### config.mk
export PLATFORM = asap7
export DESIGN_NAME = sig_gen_pkt
export DESIGN_NICKNAME = d
export VERILOG_FILES = /design/src/rtl/sig_gen_pkt.sv
export SDC_FILE = /design/constraint.sdc
export NUM_CORES = 1
export LEC_CHECK = 0
export BUFFER_PORTS_ARGS = -buffer_cell BUFx2_ASAP7_75t_R
export CORE_UTILIZATION = 40
export CORNER = TC
export DETAILED_ROUTE_END_ITERATION = 10
export MAX_ROUTING_LAYER = M5
export PLACE_DENSITY_LB_ADDON = 0.12
export SLEW_MARGIN = 0
export SYNTH_ARGS = -nofsm -noshare
export SYNTH_HDL_FRONTEND = slang
export SYNTH_SLANG_ARGS = --single-unit
### constraint.sdc
# times in ps, capacitances in fF
create_clock -name clk -period 1720 [get_ports clk]
set_input_delay 86 -clock clk [delete_from_list [all_inputs] [get_ports clk]]
set_output_delay 86 -clock clk [all_outputs]
set_load 5 [all_outputs]
### src/rtl/sig_gen_pkt.sv
// Avalon-ST test-pattern source with fixed-length packets and an Avalon-MM CSR slave.
// Optional error injection on CTRL[4] is built when SIG_GEN_ERR_INJECT_EN is defined.
module sig_gen_pkt #(
  parameter int DATA_W      = 32,
  parameter int ERR_W       = 8,
  parameter int LEN_W       = 16,
  parameter int DEF_PKT_LEN = 16
) (
  input  logic              clk,
  input  logic              reset_n,
  input  logic [2:0]        avs_address,
  input  logic              avs_write,
  input  logic [31:0]       avs_writedata,
  input  logic              avs_read,
  output logic [31:0]       avs_readdata,
  output logic              aso_valid,
  output logic [DATA_W-1:0] aso_data,
  output logic              aso_startofpacket,
  output logic              aso_endofpacket,
  output logic [ERR_W-1:0]  aso_error,
  input  logic              aso_ready
);

  localparam logic [0:0] ST_IDLE = 1'b0;
  localparam logic [0:0] ST_RUN  = 1'b1;
  localparam logic [LEN_W-1:0]  ONE_LEN  = LEN_W'(1);
  localparam logic [DATA_W-1:0] ONE_DATA = DATA_W'(1);

  logic [0:0]        state_reg;
  logic              enable_reg;
  logic [1:0]        mode_reg;
  logic [DATA_W-1:0] seed_reg;
  logic [DATA_W-1:0] step_reg;
  logic [LEN_W-1:0]  pkt_len_reg;
  logic [31:0]       beats_reg;
  logic [31:0]       pkts_reg;
  logic [DATA_W-1:0] cur_reg;
  logic [LEN_W-1:0]  beat_idx_reg;
  logic [LEN_W-1:0]  len_reg;
  logic              reload_pend_reg;
  logic              err_rd;

  logic              wr_ctrl;
  logic              idle;
  logic              starting;
  logic              load;
  logic              accept;
  logic              apply_reload;
  logic              last;
  logic [DATA_W-1:0] cur_eff;
  logic [DATA_W-1:0] cur_adv;
  logic [LEN_W-1:0]  idx_eff;
  logic [LEN_W-1:0]  len_eff;
  logic [63:0]       seed_ext;
  logic [63:0]       step_ext;
  logic [63:0]       len_ext;
  logic [31:0]       rd_mux;

  always_comb begin
    wr_ctrl      = avs_write && (avs_address == 3'd0);
    idle         = (state_reg == ST_IDLE);
    starting     = idle && enable_reg;
    load         = ((state_reg == ST_RUN) || starting) && (!aso_valid || aso_ready);
    accept       = aso_valid && aso_ready;
    // A pending reload only lands between packets so a packet never mixes seeds.
    apply_reload = reload_pend_reg && idle;
    cur_eff      = apply_reload ? seed_reg : cur_reg;
    idx_eff      = apply_reload ? '0 : beat_idx_reg;
    len_eff      = idle ? ((pkt_len_reg == '0) ? ONE_LEN : pkt_len_reg) : len_reg;
    last         = (idx_eff == (len_eff - ONE_LEN));
    case (mode_reg)
      2'd0:    cur_adv = cur_eff + step_reg;
      2'd1:    cur_adv = cur_eff - step_reg;
      2'd2:    cur_adv = seed_reg;
      default: cur_adv = (cur_eff == '0) ? ONE_DATA : {cur_eff[DATA_W-2:0], cur_eff[DATA_W-1]};
    endcase
  end

  always_comb begin
    seed_ext = 64'(seed_reg);
    step_ext = 64'(step_reg);
    len_ext  = 64'(pkt_len_reg);
    case (avs_address)
      3'd0:    rd_mux = {27'd0, err_rd, 1'b0, mode_reg, enable_reg};
      3'd1:    rd_mux = seed_ext[31:0];
      3'd2:    rd_mux = step_ext[31:0];
      3'd3:    rd_mux = len_ext[31:0];
      3'd4:    rd_mux = beats_reg;
      3'd5:    rd_mux = pkts_reg;
      default: rd_mux = '0;
    endcase
  end

  always_ff @(posedge clk or negedge reset_n) begin
    if (!reset_n) begin
      avs_readdata    <= '0;
      enable_reg      <= 1'b0;
      mode_reg        <= '0;
      seed_reg        <= '0;
      step_reg        <= ONE_DATA;
      pkt_len_reg     <= LEN_W'(DEF_PKT_LEN);
      beats_reg       <= '0;
      pkts_reg        <= '0;
      reload_pend_reg <= 1'b0;
    end else begin
      avs_readdata <= avs_read ? rd_mux : '0;
      if (avs_write) begin
        case (avs_address)
          3'd0: begin
            enable_reg <= avs_writedata[0];
            mode_reg   <= avs_writedata[2:1];
          end
          3'd1:    seed_reg    <= DATA_W'(avs_writedata);
          3'd2:    step_reg    <= DATA_W'(avs_writedata);
          3'd3:    pkt_len_reg <= LEN_W'(avs_writedata);
          default: ;
        endcase
      end
      if (wr_ctrl && avs_writedata[3])
        reload_pend_reg <= 1'b1;
      else if (apply_reload)
        reload_pend_reg <= 1'b0;
      if (avs_write && (avs_address == 3'd4))
        beats_reg <= '0;
      else if (accept)
        beats_reg <= beats_reg + 32'd1;
      if (avs_write && (avs_address == 3'd5))
        pkts_reg <= '0;
      else if (accept && aso_endofpacket)
        pkts_reg <= pkts_reg + 32'd1;
    end
  end

  always_ff @(posedge clk or negedge reset_n) begin
    if (!reset_n) begin
      state_reg         <= ST_IDLE;
      cur_reg           <= '0;
      beat_idx_reg      <= '0;
      len_reg           <= '0;
      aso_valid         <= 1'b0;
      aso_data          <= '0;
      aso_startofpacket <= 1'b0;
      aso_endofpacket   <= 1'b0;
    end else begin
      if (starting)
        len_reg <= len_eff;
      if (load) begin
        aso_valid         <= 1'b1;
        aso_data          <= cur_eff;
        aso_startofpacket <= (idx_eff == '0);
        aso_endofpacket   <= last;
        cur_reg           <= cur_adv;
        beat_idx_reg      <= last ? '0 : idx_eff + ONE_LEN;
        state_reg         <= last ? ST_IDLE : ST_RUN;
      end else begin
        if (accept)
          aso_valid <= 1'b0;
        if (apply_reload) begin
          cur_reg      <= seed_reg;
          beat_idx_reg <= '0;
        end
        if (starting)
          state_reg <= ST_RUN;
      end
    end
  end

`ifdef SIG_GEN_ERR_INJECT_EN
  logic err_pend_reg;

  assign err_rd = err_pend_reg;

  // A new request wins over a load in the same cycle, so it is never lost.
  always_ff @(posedge clk or negedge reset_n) begin
    if (!reset_n) begin
      err_pend_reg <= 1'b0;
      aso_error    <= '0;
    end else begin
      if (wr_ctrl && avs_writedata[4])
        err_pend_reg <= 1'b1;
      else if (load)
        err_pend_reg <= 1'b0;
      if (load)
        aso_error <= err_pend_reg ? ERR_W'(1) : '0;
    end
  end
`else
  assign err_rd    = 1'b0;
  assign aso_error = '0;
`endif

endmodule

### asap7_excerpts/config.mk
# From asap7/config.mk (excerpt)
# The design's config.mk overrides what is set with ?=.
export DONT_USE_CELLS          = *x1p*_ASAP7* *xp*_ASAP7*
export DONT_USE_CELLS          += SDF* ICG*
export PLACE_DENSITY ?= 0.60
export MIN_ROUTING_LAYER       ?= M2
export MIN_CLK_ROUTING_LAYER   ?= M4
export MAX_ROUTING_LAYER       ?= M7
### asap7_excerpts/tech.lef
# From asap7/lef/asap7_tech_1x_201209.lef (excerpt)
LAYER M2
  TYPE ROUTING ;
  DIRECTION HORIZONTAL ;
  WIDTH 0.018 ;
  PITCH 0.045 0.036 ;
END M2
LAYER M3
  TYPE ROUTING ;
  DIRECTION VERTICAL ;
  PITCH 0.036 ;
  WIDTH 0.018 ;
END M3
LAYER M4
  TYPE ROUTING ;
  DIRECTION HORIZONTAL ;
  PITCH 0.048 ;
  WIDTH 0.024 ;
END M4
LAYER M5
  TYPE ROUTING ;
  DIRECTION VERTICAL ;
  PITCH 0.048 ;
  WIDTH 0.024 ;
END M5
LAYER M6
  TYPE ROUTING ;
  DIRECTION HORIZONTAL ;
  PITCH 0.064 ;
  WIDTH 0.032 ;
END M6
LAYER M7
  TYPE ROUTING ;
  DIRECTION VERTICAL ;
  PITCH 0.064 ;
  WIDTH 0.032 ;
  TYPE ROUTING ;
  DIRECTION VERTICAL ;
END M7
# From asap7/lef/asap7sc7p5t_28_R_1x_220121a.lef (excerpt)
SITE asap7sc7p5t
  CLASS CORE ;
  SIZE 0.054 BY 0.270 ;
END asap7sc7p5t
### asap7_excerpts/setRC.tcl
# From asap7/setRC.tcl (excerpt)
# Resistance in kohm and capacitance in fF, per um of wire. Final timing uses extracted values instead.
set_layer_rc -layer M2 -resistance 4.62311E-02 -capacitance 1.84542E-01
set_layer_rc -layer M3 -resistance 3.63251E-02 -capacitance 1.53955E-01
set_layer_rc -layer M4 -resistance 2.03083E-02 -capacitance 1.89434E-01
set_layer_rc -layer M5 -resistance 1.93005E-02 -capacitance 1.71593E-01
set_layer_rc -layer M6 -resistance 1.18619E-02 -capacitance 1.76146E-01
set_layer_rc -layer M7 -resistance 1.25311E-02 -capacitance 1.47030E-01
set_wire_rc -signal -resistance 3.23151E-02 -capacitance 1.73323E-01
set_wire_rc -clock -resistance 5.13971E-02 -capacitance 1.44549E-01
### asap7_excerpts/cells.lib
/* An excerpt, not the whole library; the values are those that the flow read. It holds, for a
   selection of cell families, the type with the most instances after synthesis of the first run.
   Some cells of the worst setup path after layout of the first run are included. Delay tables are
   given for some arcs of that path, cut to the rows and columns near its slews and loads. Of an
   arc's conditions, only those that set its delay on the path are kept. All files have the units
   and conditions of the first. Everything else is left out. */
/* asap7/lib/NLDM/asap7sc7p5t_AO_RVT_TT_nldm_211120.lib.gz */
library (asap7sc7p5t_AO_RVT_TT_nldm_211120) {
  delay_model : table_lookup;
  capacitive_load_unit (1,ff);
  leakage_power_unit : "1pW";
  time_unit : "1ps";
  voltage_unit : "1V";
  input_threshold_pct_fall : 50;
  input_threshold_pct_rise : 50;
  nom_temperature : 25;
  nom_voltage : 0.7;
  output_threshold_pct_fall : 50;
  output_threshold_pct_rise : 50;
  slew_lower_threshold_pct_fall : 10;
  slew_lower_threshold_pct_rise : 10;
  slew_upper_threshold_pct_fall : 90;
  slew_upper_threshold_pct_rise : 90;
  operating_conditions (PVT_0P7V_25C) {
    process : 1;
    temperature : 25;
    voltage : 0.7;
  }
  cell (AO21x1_ASAP7_75t_R) {
    area : 0.08748;
    leakage_power () {
      value : 121.333;
    }
    pin (Y) {
      direction : output;
      function : "(A1 * A2) + (B)";
    }
    pin (A1) {
      direction : input;
      capacitance : 0.556025;
    }
    pin (A2) {
      direction : input;
      capacitance : 0.57002;
    }
    pin (B) {
      direction : input;
      capacitance : 0.570737;
    }
  }
}
/* asap7/lib/NLDM/asap7sc7p5t_INVBUF_RVT_TT_nldm_220122.lib.gz */
library (asap7sc7p5t_INVBUF_RVT_TT_nldm_211120) {
  lu_table_template (delay_template_7x7_x1) {
    variable_1 : input_net_transition;
    variable_2 : total_output_net_capacitance;
  }
  cell (INVx1_ASAP7_75t_R) {
    area : 0.04374;
    pin (Y) {
      direction : output;
      function : "!A";
      timing () {
        related_pin : "A";
        timing_sense : negative_unate;
        timing_type : combinational;
        cell_fall (delay_template_7x7_x1) {
          index_1 ("160, 320");
          index_2 ("11.52, 23.04");
          values ( \
            "92.1292, 134.491", \
            "124.678, 182.428" \
          );
        }
      }
    }
    pin (A) {
      direction : input;
      capacitance : 0.619928;
    }
  }
}
/* asap7/lib/NLDM/asap7sc7p5t_OA_RVT_TT_nldm_211120.lib.gz */
library (asap7sc7p5t_OA_RVT_TT_nldm_211120) {
  lu_table_template (delay_template_7x7_x1) {
    variable_1 : input_net_transition;
    variable_2 : total_output_net_capacitance;
  }
  cell (OA21x2_ASAP7_75t_R) {
    area : 0.10206;
    pin (Y) {
      direction : output;
      function : "(A1 * B) + (A2 * B)";
      timing () {
        related_pin : "A2";
        timing_sense : positive_unate;
        timing_type : combinational;
        cell_fall (delay_template_7x7_x1) {
          index_1 ("5, 10, 20");
          index_2 ("1.44, 2.88");
          values ( \
            "23.7496, 27.2029", \
            "25.1128, 28.5773", \
            "28.2634, 31.7266" \
          );
        }
      }
    }
    pin (A1) {
      direction : input;
      capacitance : 0.554684;
    }
    pin (A2) {
      direction : input;
      capacitance : 0.584891;
    }
    pin (B) {
      direction : input;
      capacitance : 0.572654;
    }
  }
}
/* asap7/lib/NLDM/asap7sc7p5t_SEQ_RVT_TT_nldm_220123.lib */
library (asap7sc7p5t_SEQ_RVT_TT_nldm_220123) {
  lu_table_template (delay_template_7x7) {
    variable_1 : input_net_transition;
    variable_2 : total_output_net_capacitance;
  }
  cell (DFFASRHQNx1_ASAP7_75t_R) {
    area : 0.37908;
    leakage_power () {
      value : 288.555;
    }
    pin (QN) {
      direction : output;
      function : "IQN";
      timing () {
        related_pin : "CLK";
        timing_sense : non_unate;
        timing_type : rising_edge;
        cell_rise (delay_template_7x7) {
          index_1 ("10, 20");
          index_2 ("11.52, 23.04");
          values ( \
            "105.117, 151.12", \
            "108.496, 154.343" \
          );
        }
      }
    }
    pin (CLK) {
      direction : input;
      capacitance : 0.462899;
    }
    pin (D) {
      direction : input;
      capacitance : 0.561679;
    }
    pin (RESETN) {
      direction : input;
      capacitance : 0.73979;
    }
    pin (SETN) {
      direction : input;
      capacitance : 1.07945;
    }
    ff (IQN,IQNN) {
      clear : "!SETN";
      clocked_on : "CLK";
      next_state : "!D";
      preset : "!RESETN";
    }
  }
}
/* asap7/lib/NLDM/asap7sc7p5t_SIMPLE_RVT_TT_nldm_211120.lib.gz */
library (asap7sc7p5t_SIMPLE_RVT_TT_nldm_211120) {
  lu_table_template (delay_template_7x7_x1) {
    variable_1 : input_net_transition;
    variable_2 : total_output_net_capacitance;
  }
  cell (AND3x1_ASAP7_75t_R) {
    area : 0.08748;
    pin (Y) {
      direction : output;
      function : "(A * B * C)";
      timing () {
        related_pin : "C";
        timing_sense : positive_unate;
        timing_type : combinational;
        cell_rise (delay_template_7x7_x1) {
          index_1 ("10, 20");
          index_2 ("0.72, 1.44");
          values ( \
            "24.2844, 28.0267", \
            "26.0358, 29.7683" \
          );
        }
      }
    }
    pin (A) {
      direction : input;
      capacitance : 0.589755;
    }
    pin (B) {
      direction : input;
      capacitance : 0.553015;
    }
    pin (C) {
      direction : input;
      capacitance : 0.55229;
    }
  }
  cell (FAx1_ASAP7_75t_R) {
    area : 0.20412;
    pin (CON) {
      direction : output;
      function : "(!A * !B) + (!A * !CI) + (!B * !CI)";
      timing () {
        related_pin : "CI";
        timing_sense : negative_unate;
        timing_type : combinational;
        when : "(A * !B)";
        cell_fall (delay_template_7x7_x1) {
          index_1 ("10, 20, 40");
          index_2 ("1.44, 2.88");
          values ( \
            "20.0678, 28.4641", \
            "23.1991, 31.6901", \
            "29.6789, 38.1638" \
          );
        }
      }
    }
    pin (SN) {
      direction : output;
      function : "(A * B * !CI) + (A * !B * CI) + (!A * B * CI) + (!A * !B * !CI)";
    }
    pin (A) {
      direction : input;
      capacitance : 1.82696;
    }
    pin (B) {
      direction : input;
      capacitance : 1.99671;
    }
    pin (CI) {
      direction : input;
      capacitance : 1.49446;
    }
  }
  cell (NOR2x1_ASAP7_75t_R) {
    area : 0.08748;
    leakage_power () {
      value : 82.0628;
    }
    pin (Y) {
      direction : output;
      function : "(!A * !B)";
    }
    pin (A) {
      direction : input;
      capacitance : 1.00136;
    }
    pin (B) {
      direction : input;
      capacitance : 1.01718;
    }
  }
}
The excerpt's cells in the synthesized netlist of the first run
- cells by type (library cell ; count ; area of all instances (µm²)):
    DFFASRHQNx1 ; 280 ; 106.142
    AO21x1 ; 244 ; 21.345
    NOR2x1 ; 146 ; 12.772
    AND3x1 ; 131 ; 11.460
    INVx1 ; 114 ; 4.986
    OA21x2 ; 86 ; 8.777
    FAx1 ; 1 ; 0.204
    other types (38) ; 971 ; 108.096
    total ; 1973 ; 273.783

Slew, load and delay along the final worst setup path of the first run
Loads are pin plus wire capacitance. Wire resistance can move a delay away from a plain table lookup.
- path type: register to register
- clock arrival at the launching flip-flop: 89.9 ps
- arcs (library cell ; timing arc ; transitions ; wire delay to the input (ps) ; input transition (ps) ; output load (fF) ; cell delay (ps)):
    DFFASRHQNx1 ; CLK->QN ; rise->rise ; 0.0 ; 16.6 ; 19.86 ; 138.0
    BUFx3 ; A->Y ; rise->rise ; 6.0 ; 193.7 ; 44.65 ; 86.5
    INVx1 ; A->Y ; rise->fall ; 18.1 ; 162.5 ; 13.69 ; 99.2
    OA21x2 ; A1->Y ; fall->fall ; 0.6 ; 128.4 ; 1.96 ; 46.5
    OA21x2 ; A2->Y ; fall->fall ; 0.1 ; 16.1 ; 1.97 ; 28.2
    INVx1 ; A->Y ; fall->rise ; 0.1 ; 13.3 ; 1.56 ; 13.2
    FAx1 ; CI->CON ; rise->fall ; 0.1 ; 17.4 ; 1.64 ; 23.5
    MAJx2 ; A->Y ; fall->fall ; 0.1 ; 38.8 ; 0.55 ; 34.1
    OR2x2 ; B->Y ; fall->fall ; 0.0 ; 10.9 ; 2.19 ; 26.1
    AOI211x1 ; A1->Y ; fall->rise ; 0.1 ; 13.9 ; 1.83 ; 21.9
    AOI21x1 ; A1->Y ; rise->fall ; 0.2 ; 33.6 ; 5.16 ; 29.7
    OA211x2 ; A1->Y ; fall->fall ; 1.3 ; 41.9 ; 1.60 ; 41.0
    OA211x2 ; A2->Y ; fall->fall ; 0.1 ; 15.9 ; 0.99 ; 33.4
    XNOR2x2 ; B->Y ; fall->rise ; 0.1 ; 13.7 ; 1.70 ; 31.4
    AND3x1 ; C->Y ; rise->rise ; 0.1 ; 13.7 ; 0.64 ; 24.5
    OA21x2 ; A1->Y ; rise->rise ; 0.0 ; 15.7 ; 0.52 ; 22.1
    AO221x1 ; C->Y ; rise->rise ; 0.0 ; 11.9 ; 0.64 ; 19.8
- arrival: 836.2 ps
- data required time: 1785.9 ps
- path slack: 949.7 ps

==> results of run 1 <==
-- Yosys cell counts, types with 6 or more instances --
cell type                count  area share
AND2x2_ASAP7_75t_R         118       0.038
AND3x1_ASAP7_75t_R         131       0.042
AND4x1_ASAP7_75t_R          43       0.016
AND5x1_ASAP7_75t_R          15      0.0064
AO21x1_ASAP7_75t_R         244       0.078
AO221x1_ASAP7_75t_R         17      0.0091
AO32x1_ASAP7_75t_R          12      0.0051
AOI211x1_ASAP7_75t_R         6      0.0038
AOI21x1_ASAP7_75t_R         52       0.022
AOI22x1_ASAP7_75t_R          6      0.0032
BUFx2_ASAP7_75t_R          142       0.038
DFFASRHQNx1_ASAP7_75t_R    280        0.39
INVx1_ASAP7_75t_R          114       0.018
MAJx2_ASAP7_75t_R           28       0.013
NAND2x1_ASAP7_75t_R         88       0.028
NOR2x1_ASAP7_75t_R         146       0.047
NOR3x1_ASAP7_75t_R           7      0.0041
OA211x2_ASAP7_75t_R         17      0.0072
OA21x2_ASAP7_75t_R          86       0.032
OA222x2_ASAP7_75t_R         11      0.0070
OA22x2_ASAP7_75t_R          16      0.0085
OAI21x1_ASAP7_75t_R         50       0.021
OAI22x1_ASAP7_75t_R         38       0.020
OR2x2_ASAP7_75t_R           43       0.014
OR3x1_ASAP7_75t_R           65       0.021
OR4x1_ASAP7_75t_R           21      0.0078
OR5x1_ASAP7_75t_R            9      0.0038
XNOR2x2_ASAP7_75t_R         64       0.037
XOR2x2_ASAP7_75t_R          78       0.046
-- worst register-to-register path: cells and delay by family, from the launching register on --
family          cells  stage delay [ps]
flops               1              138
compound gates      8              245
xor+xnor            1               31
buf+inv             3              223
fa+ha+maj           2               58
simple gates        2               51
-- layer usage --
metal,global-route usage,vias up,wire length [um]
M7,-,-,0
M6,-,0,0
M5,0.01622,0,143
M4,0.01762,125,504
M3,0.1935,937,3177
M2,0.2621,11471,2965
M1,-,7159,-
-- cells by family (layout without fill, tap and decap cells) --
family,after synthesis,in the layout,share of synthesized area
AND/OR/NAND/NOR,692,692,0.2303
flip-flops,280,280,0.3877
adder cells (fa/ha/maj),29,29,0.01417
buffers and inverters,258,272,0.05656
XOR/XNOR,142,142,0.08318
other,2,288,0.0003195
AO/OA/AOI/OAI,570,570,0.2278
-- layout make-up --
| class | count | share of cell area |
|---|---|---|
| clock buffer | 27 | 0.02354 |
| clock inverter | 4 | 0.001310 |
| inverter | 115 | 0.01684 |
| multi-input combinational | 1433 | 0.5063 |
| sequential | 280 | 0.3533 |
| tap | 241 | 0.02339 |
| tie | 288 | 0.04193 |
| timing repair buffer | 126 | 0.03339 |
-- worst max path at each step --
stage	start	to	slack, ps	depth (start not counted)
global route	state_reg$_DFFE_PN0P_	cur_reg[22]$_DFF_PN0_	913	16
CTS	state_reg$_DFFE_PN0P_	cur_reg[22]$_DFF_PN0_	945	16
detailed placement	state_reg$_DFFE_PN0P_	beat_idx_reg[2]$_DFF_PN0_	950	12
global placement	state_reg$_DFFE_PN0P_	cur_reg[22]$_DFF_PN0_	963	16
floorplan	avs_address[0]	pkts_reg[27]$_DFFE_PN0P_	1092	14
finish	state_reg$_DFFE_PN0P_	cur_reg[22]$_DFF_PN0_	950	16
-- timing repair --
item / 4_1_cts / 5_1_grt
hold buffers: 0 / 1
hold endpoints to repair: 0 / 19
resized for setup: 0 / 0
-- stage by stage --
| step | cells | util |
|---|---|---|
| finish | 2514 | 0.4434 |
| floorplan | 2259 | - |
| global placement | 2481 | 0.4317 |
| CTS | 2512 | 0.4427 |
| detailed placement | 2481 | 0.4317 |
| global route | 2514 | 0.4434 |
-- report_power, final --
part	internal (W)	switching [W]	leakage, nW
clock	0.0000870	0.0000728	11.4
combinational	0.000249	0.000258	146
sequential	0.000211	0.0000470	46.5
total	0.000548	0.000377	204
==> impl_summary.md, run 1 <==
Status
The run finished, with violations left. The final reports fail on slew limit.

Die
The effective utilization at floorplan is 0.4041. 115 I/O pins were placed. The row count is 96.

The die covers 793.1 um2. The area of the placeable core is 677.4 um2. The die is 28.16 um wide. From bottom edge to top edge, the die measures 28.16 um.

Synthesis
The most used flip-flop cell after synthesis is DFFASRHQNx1_ASAP7_75t_R. The count of cell types in the netlist is 45. For this run, the number of Yosys warnings is 1. Counting flops and latches in the post-synthesis netlist gives 280. The mean cell area of the mapped netlist is 0.1388 um2. For this run, the register share of the synthesized area comes to 0.3877. The netlist area before placement is 273.8 um2. The share of synthesized flip-flops with an asynchronous set or reset is 1.000. The cell count after synthesis is 1973.

Global route
The total overflow reported by the global router is 0. The via count of the first global-routing pass came to 17234. For this run, the total global-route usage over all layers was measured as 0.1302. The first-pass GRT wire length is 10130 um. Entering global routing, the biggest net connects 140 pins.

Clock tree
For the worst-skew pair, the clock arrives at the later sink with an insertion delay of 92 ps. The maximum root-to-sink buffer count is 3. The register clock-pin slew on the reported worst setup and hold paths is 18 ps. The CTS tree is done. The buffer count from post-CTS setup fixing is 0. The total number of clock tree sinks is 280. The number of clock buffers added by TritonCTS is 18. The H-tree depth reported by CTS is 1. The library cell used as clock root buffer is BUFx8_ASAP7_75t_R.

Placed design
The final weighted congestion in routability-driven placement is 0.6329. Before CTS, the worst setup slack after placement is 949.7 ps. Port buffering added 106 buffers.

The instance area after placement is 292.4 um2. After legalization and detailed placement, the total HPWL measured 4955 um.

Route
The sum of routed wire length over all layers is 6790 um. The routed layout has 19692 vias. The per-cell via count in the routed design is 7.833. After detailed routing, the number of remaining DRC violations is 0. Dividing the detail-routed wire length by the instance count gives 2.701 um. The number of design-rule violations left by the first detailed-router iteration is 457.

The first detailed-routing pass ran for 6 iterations. In this run the remaining antenna-violating nets after routing total 0.

Setup path
The critical path capture point type is a register. The cell depth of the worst flop-to-flop path is 16. In this run the register-to-register setup slack is 950 ps.

The most numerous cell type found on the critical path is OA21x2_ASAP7_75t_R. The kind of cell with the highest combined delay along the critical path is compound AO/OA/AOI/OAI gates. Traced cell by cell, the critical path runs through BUFx3, INVx1, OA21x2, OA21x2, INVx1, FAx1, MAJx2, OR2x2, AOI211x1, AOI21x1, OA211x2, OA211x2, XNOR2x2, AND3x1, OA21x2, AO221x1.

The sum of buffers and inverters on the critical path is 3. STA classifies the critical path startpoint as a register. The largest incremental delay on the critical path is 138 ps. The data required time of the critical path is 1786 ps. The critical path is of the register to register type. The slowest stage of the critical path is the DFFASRHQNx1_ASAP7_75t_R cell. Data arrives at the worst endpoint at 836 ps. The source of the worst register-to-register timing path is state_reg$_DFFE_PN0P_. The maximum fanout encountered on the critical timing path is 60. The worst register-to-register path ends at cur_reg[22]$_DFF_PN0_.

Finish
The number of inserted filler cells in the final layout is 3543. The area added between synthesis and finish is 9.724%. The antenna diode instance count is 0. Across the whole layout, storage elements account for 106.1 um2. Of the cells placed in the final design, the portion with a size suffix greater than 1 is 0.2780.

The number of nets in the final layout is 2303. With fillers left out, the area of the finished cells amounts to 300.4 um2. Leaving out fill and tap cells, the most frequent cells in the layout are DFFASRHQNx1_ASAP7_75t_R, TIEHIx1_ASAP7_75t_R, AO21x1_ASAP7_75t_R, NOR2x1_ASAP7_75t_R, AND3x1_ASAP7_75t_R.

The multi-input combinational cells in the finished layout cover a total of 152.1 um2.

Power and ir drop
VDD sags by at most 0.001033 V. The power per cell area is 3081 nW/um2. The overall power consumption is 0.0009255 W. Summed over all cells, the static leakage comes to 203.6 nW.

Timing
The worst setup skew after layout is 9.864 ps. The final count of hold timing violations came to 0. For the final routed database, the setup TNS stands at 0 ps.

Setup repair after global routing left no endpoint under its margin. The maximum clock rate is 1298 MHz. The routed design could run at a clock period as short as 770.3 ps.

The total of endpoints with negative setup slack in the final report is 0. The worst hold margin is 7.456 ps. The post-layout worst setup margin is 949.7 ps. The final worst-path cycle share is 0.4478. At the pin with the least slew margin, the transition time is 474.7 ps. The max-slew violation count is 87. The worst pin sits at a relative slew slack of -0.4835.

Hold path
The worst hold-check path type is input port to async pin.

Job
Max-cap violations in this run came to 0.
(Power assumes the default switching activity.)
==> inputs of run 2 (changes only) <==
Clock period 1720 ps to 780 ps, I/O delays scaled along.
==> impl_summary.md, run 2 (synthesis gave the netlist of run 1 again) <==
Setup path
At the worst endpoint, the arrival time is 693 ps. The critical path in this run is classified as register to register. The data required time of the critical path is 845 ps. The maximum fanout encountered on the critical timing path is 15.

The worst setup path is launched from a register. STA classifies the critical path endpoint as a register.

Power and ir drop
Of the total power, the share spent switching nets is 0.4110. The clock group share of total power is 0.166. In this run the power spent charging and discharging nets is 0.0008377 W. The portion of total power attributed to sequential cells is 0.279. The relative contribution of combinational cells to total power is 0.555. The cell-internal power is 0.001200 W. For this design the static power due to leakage is 208.8 nW. In this run the power density over the cells is 6660 nW/um2. The overall power consumption is 0.002038 W. IR analysis of the VDD net gives a maximum drop of 0.002079 V.

Finish
The number of antenna diodes in the final layout is 0. The fraction of layout instances using a drive strength above 1 is 0.3035. The final instance area is 306.0 um2. Counting the fill cells in the layout gives 3505. After the last flow step, the layout net total stands at 2386. The register area is 106.1 um2.

Compared with the post-synthesis result, the final layout area differs by 11.78%. The number of standard cells in the final layout excluding fillers is 2597. In the layout the commonest cells are DFFASRHQNx1_ASAP7_75t_R, TIEHIx1_ASAP7_75t_R, AO21x1_ASAP7_75t_R, BUFx2_ASAP7_75t_R, NOR2x1_ASAP7_75t_R. The area taken by multi-input logic gates is 152.1 um2.

Clock tree
TritonCTS built the clock tree. The number of setup buffers added after CTS is 0. The TritonCTS buffer count is 18.

The total number of clock tree sinks is 280. The register clock-pin slew on the reported worst setup and hold paths is 16 ps. Clock latency on the worst-skew pair, taken at its later pin, is 91 ps.

The maximum root-to-sink buffer count is 3. The H-tree depth reported by CTS is 1. The number of buffers inserted for hold repair after clock tree synthesis is 80.

The library cell used as clock root buffer is BUFx8_ASAP7_75t_R.

Route
The routed design has 6898 um of wire. The residual antenna-violating net count after detailed routing is 0. The via count is 20071. The amount of wire on M4 after detailed routing is 535 um. Summed over all nets, wire length on M3 after detailed routing comes to 3301 um. The first detailed-routing pass ran for 4 iterations. In the routed layout, each cell is associated on average with a via count of 7.729. The detailed router finished its first iteration with 611 violations. The length of routed wiring on M2 is 2935 um. After detailed routing, the number of remaining DRC violations is 0. Dividing the detail-routed wire length by the instance count gives 2.656 um.

Placed design
The cell count after placement is 2486. The final weighted congestion in routability-driven placement is 0.6193. Buffers placed on the I/O ports in this run total 106. The HPWL after detailed placement is 5036 um. Timing analysis after detailed placement gives a worst setup slack of 136.4 ps. The instance area after placement is 293.0 um2.

Timing
For the pin with the worst max-slew slack, the measured transition is 224.1 ps. The max-slew violation count is 0. Setup repair after global routing left no endpoint under its margin. The worst setup skew after layout is 9.711 ps.

The total of endpoints with negative setup slack in the final report is 0. The maximum clock rate is 1593 MHz. The final count of hold timing violations is 0. The final worst-path cycle share is 0.8049. The post-layout worst setup margin is 152.2 ps. The minimum period implied by the final worst setup slack is 627.8 ps. Measured against its own limit, the worst slew margin works out to 0.2996. Summed over all failing endpoints, the final setup total negative slack is 0 ps.

Global route
For this run, the total global-route usage over all layers was measured as 0.1321. After global routing the overflow that remains totals 0. The first-pass GRT wire length is 10240 um. Entering global routing, the biggest net connects 95 pins. The via count of the first global-routing pass is 17585.

Die
For this configuration, the core starts out at a cell density of 0.4041. 115 I/O pins were placed. The area of the placeable core is 677.4 um2. The row count is 96. The floorplan step defined a die boundary enclosing 793.1 um2. The die span in y is 28.16 um.

The die outline width is 28.16 um.

Hold path
The min-delay analysis places its worst path in the category input port to register.

Job
Max-cap violations in this run came to 0.

Status
The run finished with clean final reports.
run 2: final cells by class:
class / instances / share of cell area
clock inverter: 7 / 0.001858
multi-input combinational: 1433 / 0.4970
tie: 288 / 0.04116
inverter: 115 / 0.01653
clock buffer: 24 / 0.02120
sequential: 280 / 0.3468
tap: 241 / 0.02296
timing repair buffer: 209 / 0.05250
run 2: final timing paths:
kind	from	depth (start not counted)	slack [ps]	endpoint
max	step_reg[3]$_DFFE_PN0P_	13	152	cur_reg[26]$_DFF_PN0_
min	avs_address[2]	3	6	avs_readdata[4]$_DFF_PN0_
max reg2reg	step_reg[3]$_DFFE_PN0P_	13	152	cur_reg[26]$_DFF_PN0_
min reg2reg	len_reg[13]$_DFFE_PN0P_	1	56	len_reg[13]$_DFFE_PN0P_
max in group asynchronous	reset_n	5	637	pkts_reg[6]$_DFFE_PN0P_
min in group asynchronous	reset_n	4	12	step_reg[11]$_DFFE_PN0P_
run 2: power by group through the flow:
| stage | Clock [W] | Combinational [W] | Sequential (W) |
|---|---|---|---|
| after global placement | 0 | 0.00111 | 0.000575 |
| final | 0.000338 | 0.00113 | 0.000569 |
| after CTS | 0.000342 | 0.00113 | 0.000568 |
| after floorplan | 0 | 0.00100 | 0.000541 |
| after detailed placement | 0 | 0.00112 | 0.000575 |
| after global routing | 0.000355 | 0.00118 | 0.000575 |
run 2: layer usage:
layer / vias up / GRT usage / share of wire
M6: 0 / - / 0
M7: - / - / 0
M2: 11611 / 0.2624 / 0.43
M5: 0 / 0.01376 / 0.018
M1: 7325 / - / -
M4: 118 / 0.01835 / 0.078
M3: 1017 / 0.2009 / 0.48
run 2: metrics by stage:
step,util,hold slack [ps]
after floorplan,-,12.33
after global placement,0.4326,51.44
after detailed placement,0.4326,50.94
after CTS,0.4517,0.1258
after global routing,0.4517,0.9091
final,0.4517,6.061
run 2: critical path, cell delays in order, from the launching register on:
cell,delay (ps)
DFFASRHQNx1_ASAP7_75t_R,85
AND4x1_ASAP7_75t_R,87
AND5x1_ASAP7_75t_R,71
NOR3x1_ASAP7_75t_R,25
OR5x1_ASAP7_75t_R,77
XNOR2x2_ASAP7_75t_R,42
NAND2x1_ASAP7_75t_R,15
OA221x2_ASAP7_75t_R,39
AO22x1_ASAP7_75t_R,26
AO21x1_ASAP7_75t_R,28
XOR2x2_ASAP7_75t_R,39
AND3x1_ASAP7_75t_R,24
OA21x2_ASAP7_75t_R,21
AO221x1_ASAP7_75t_R,19
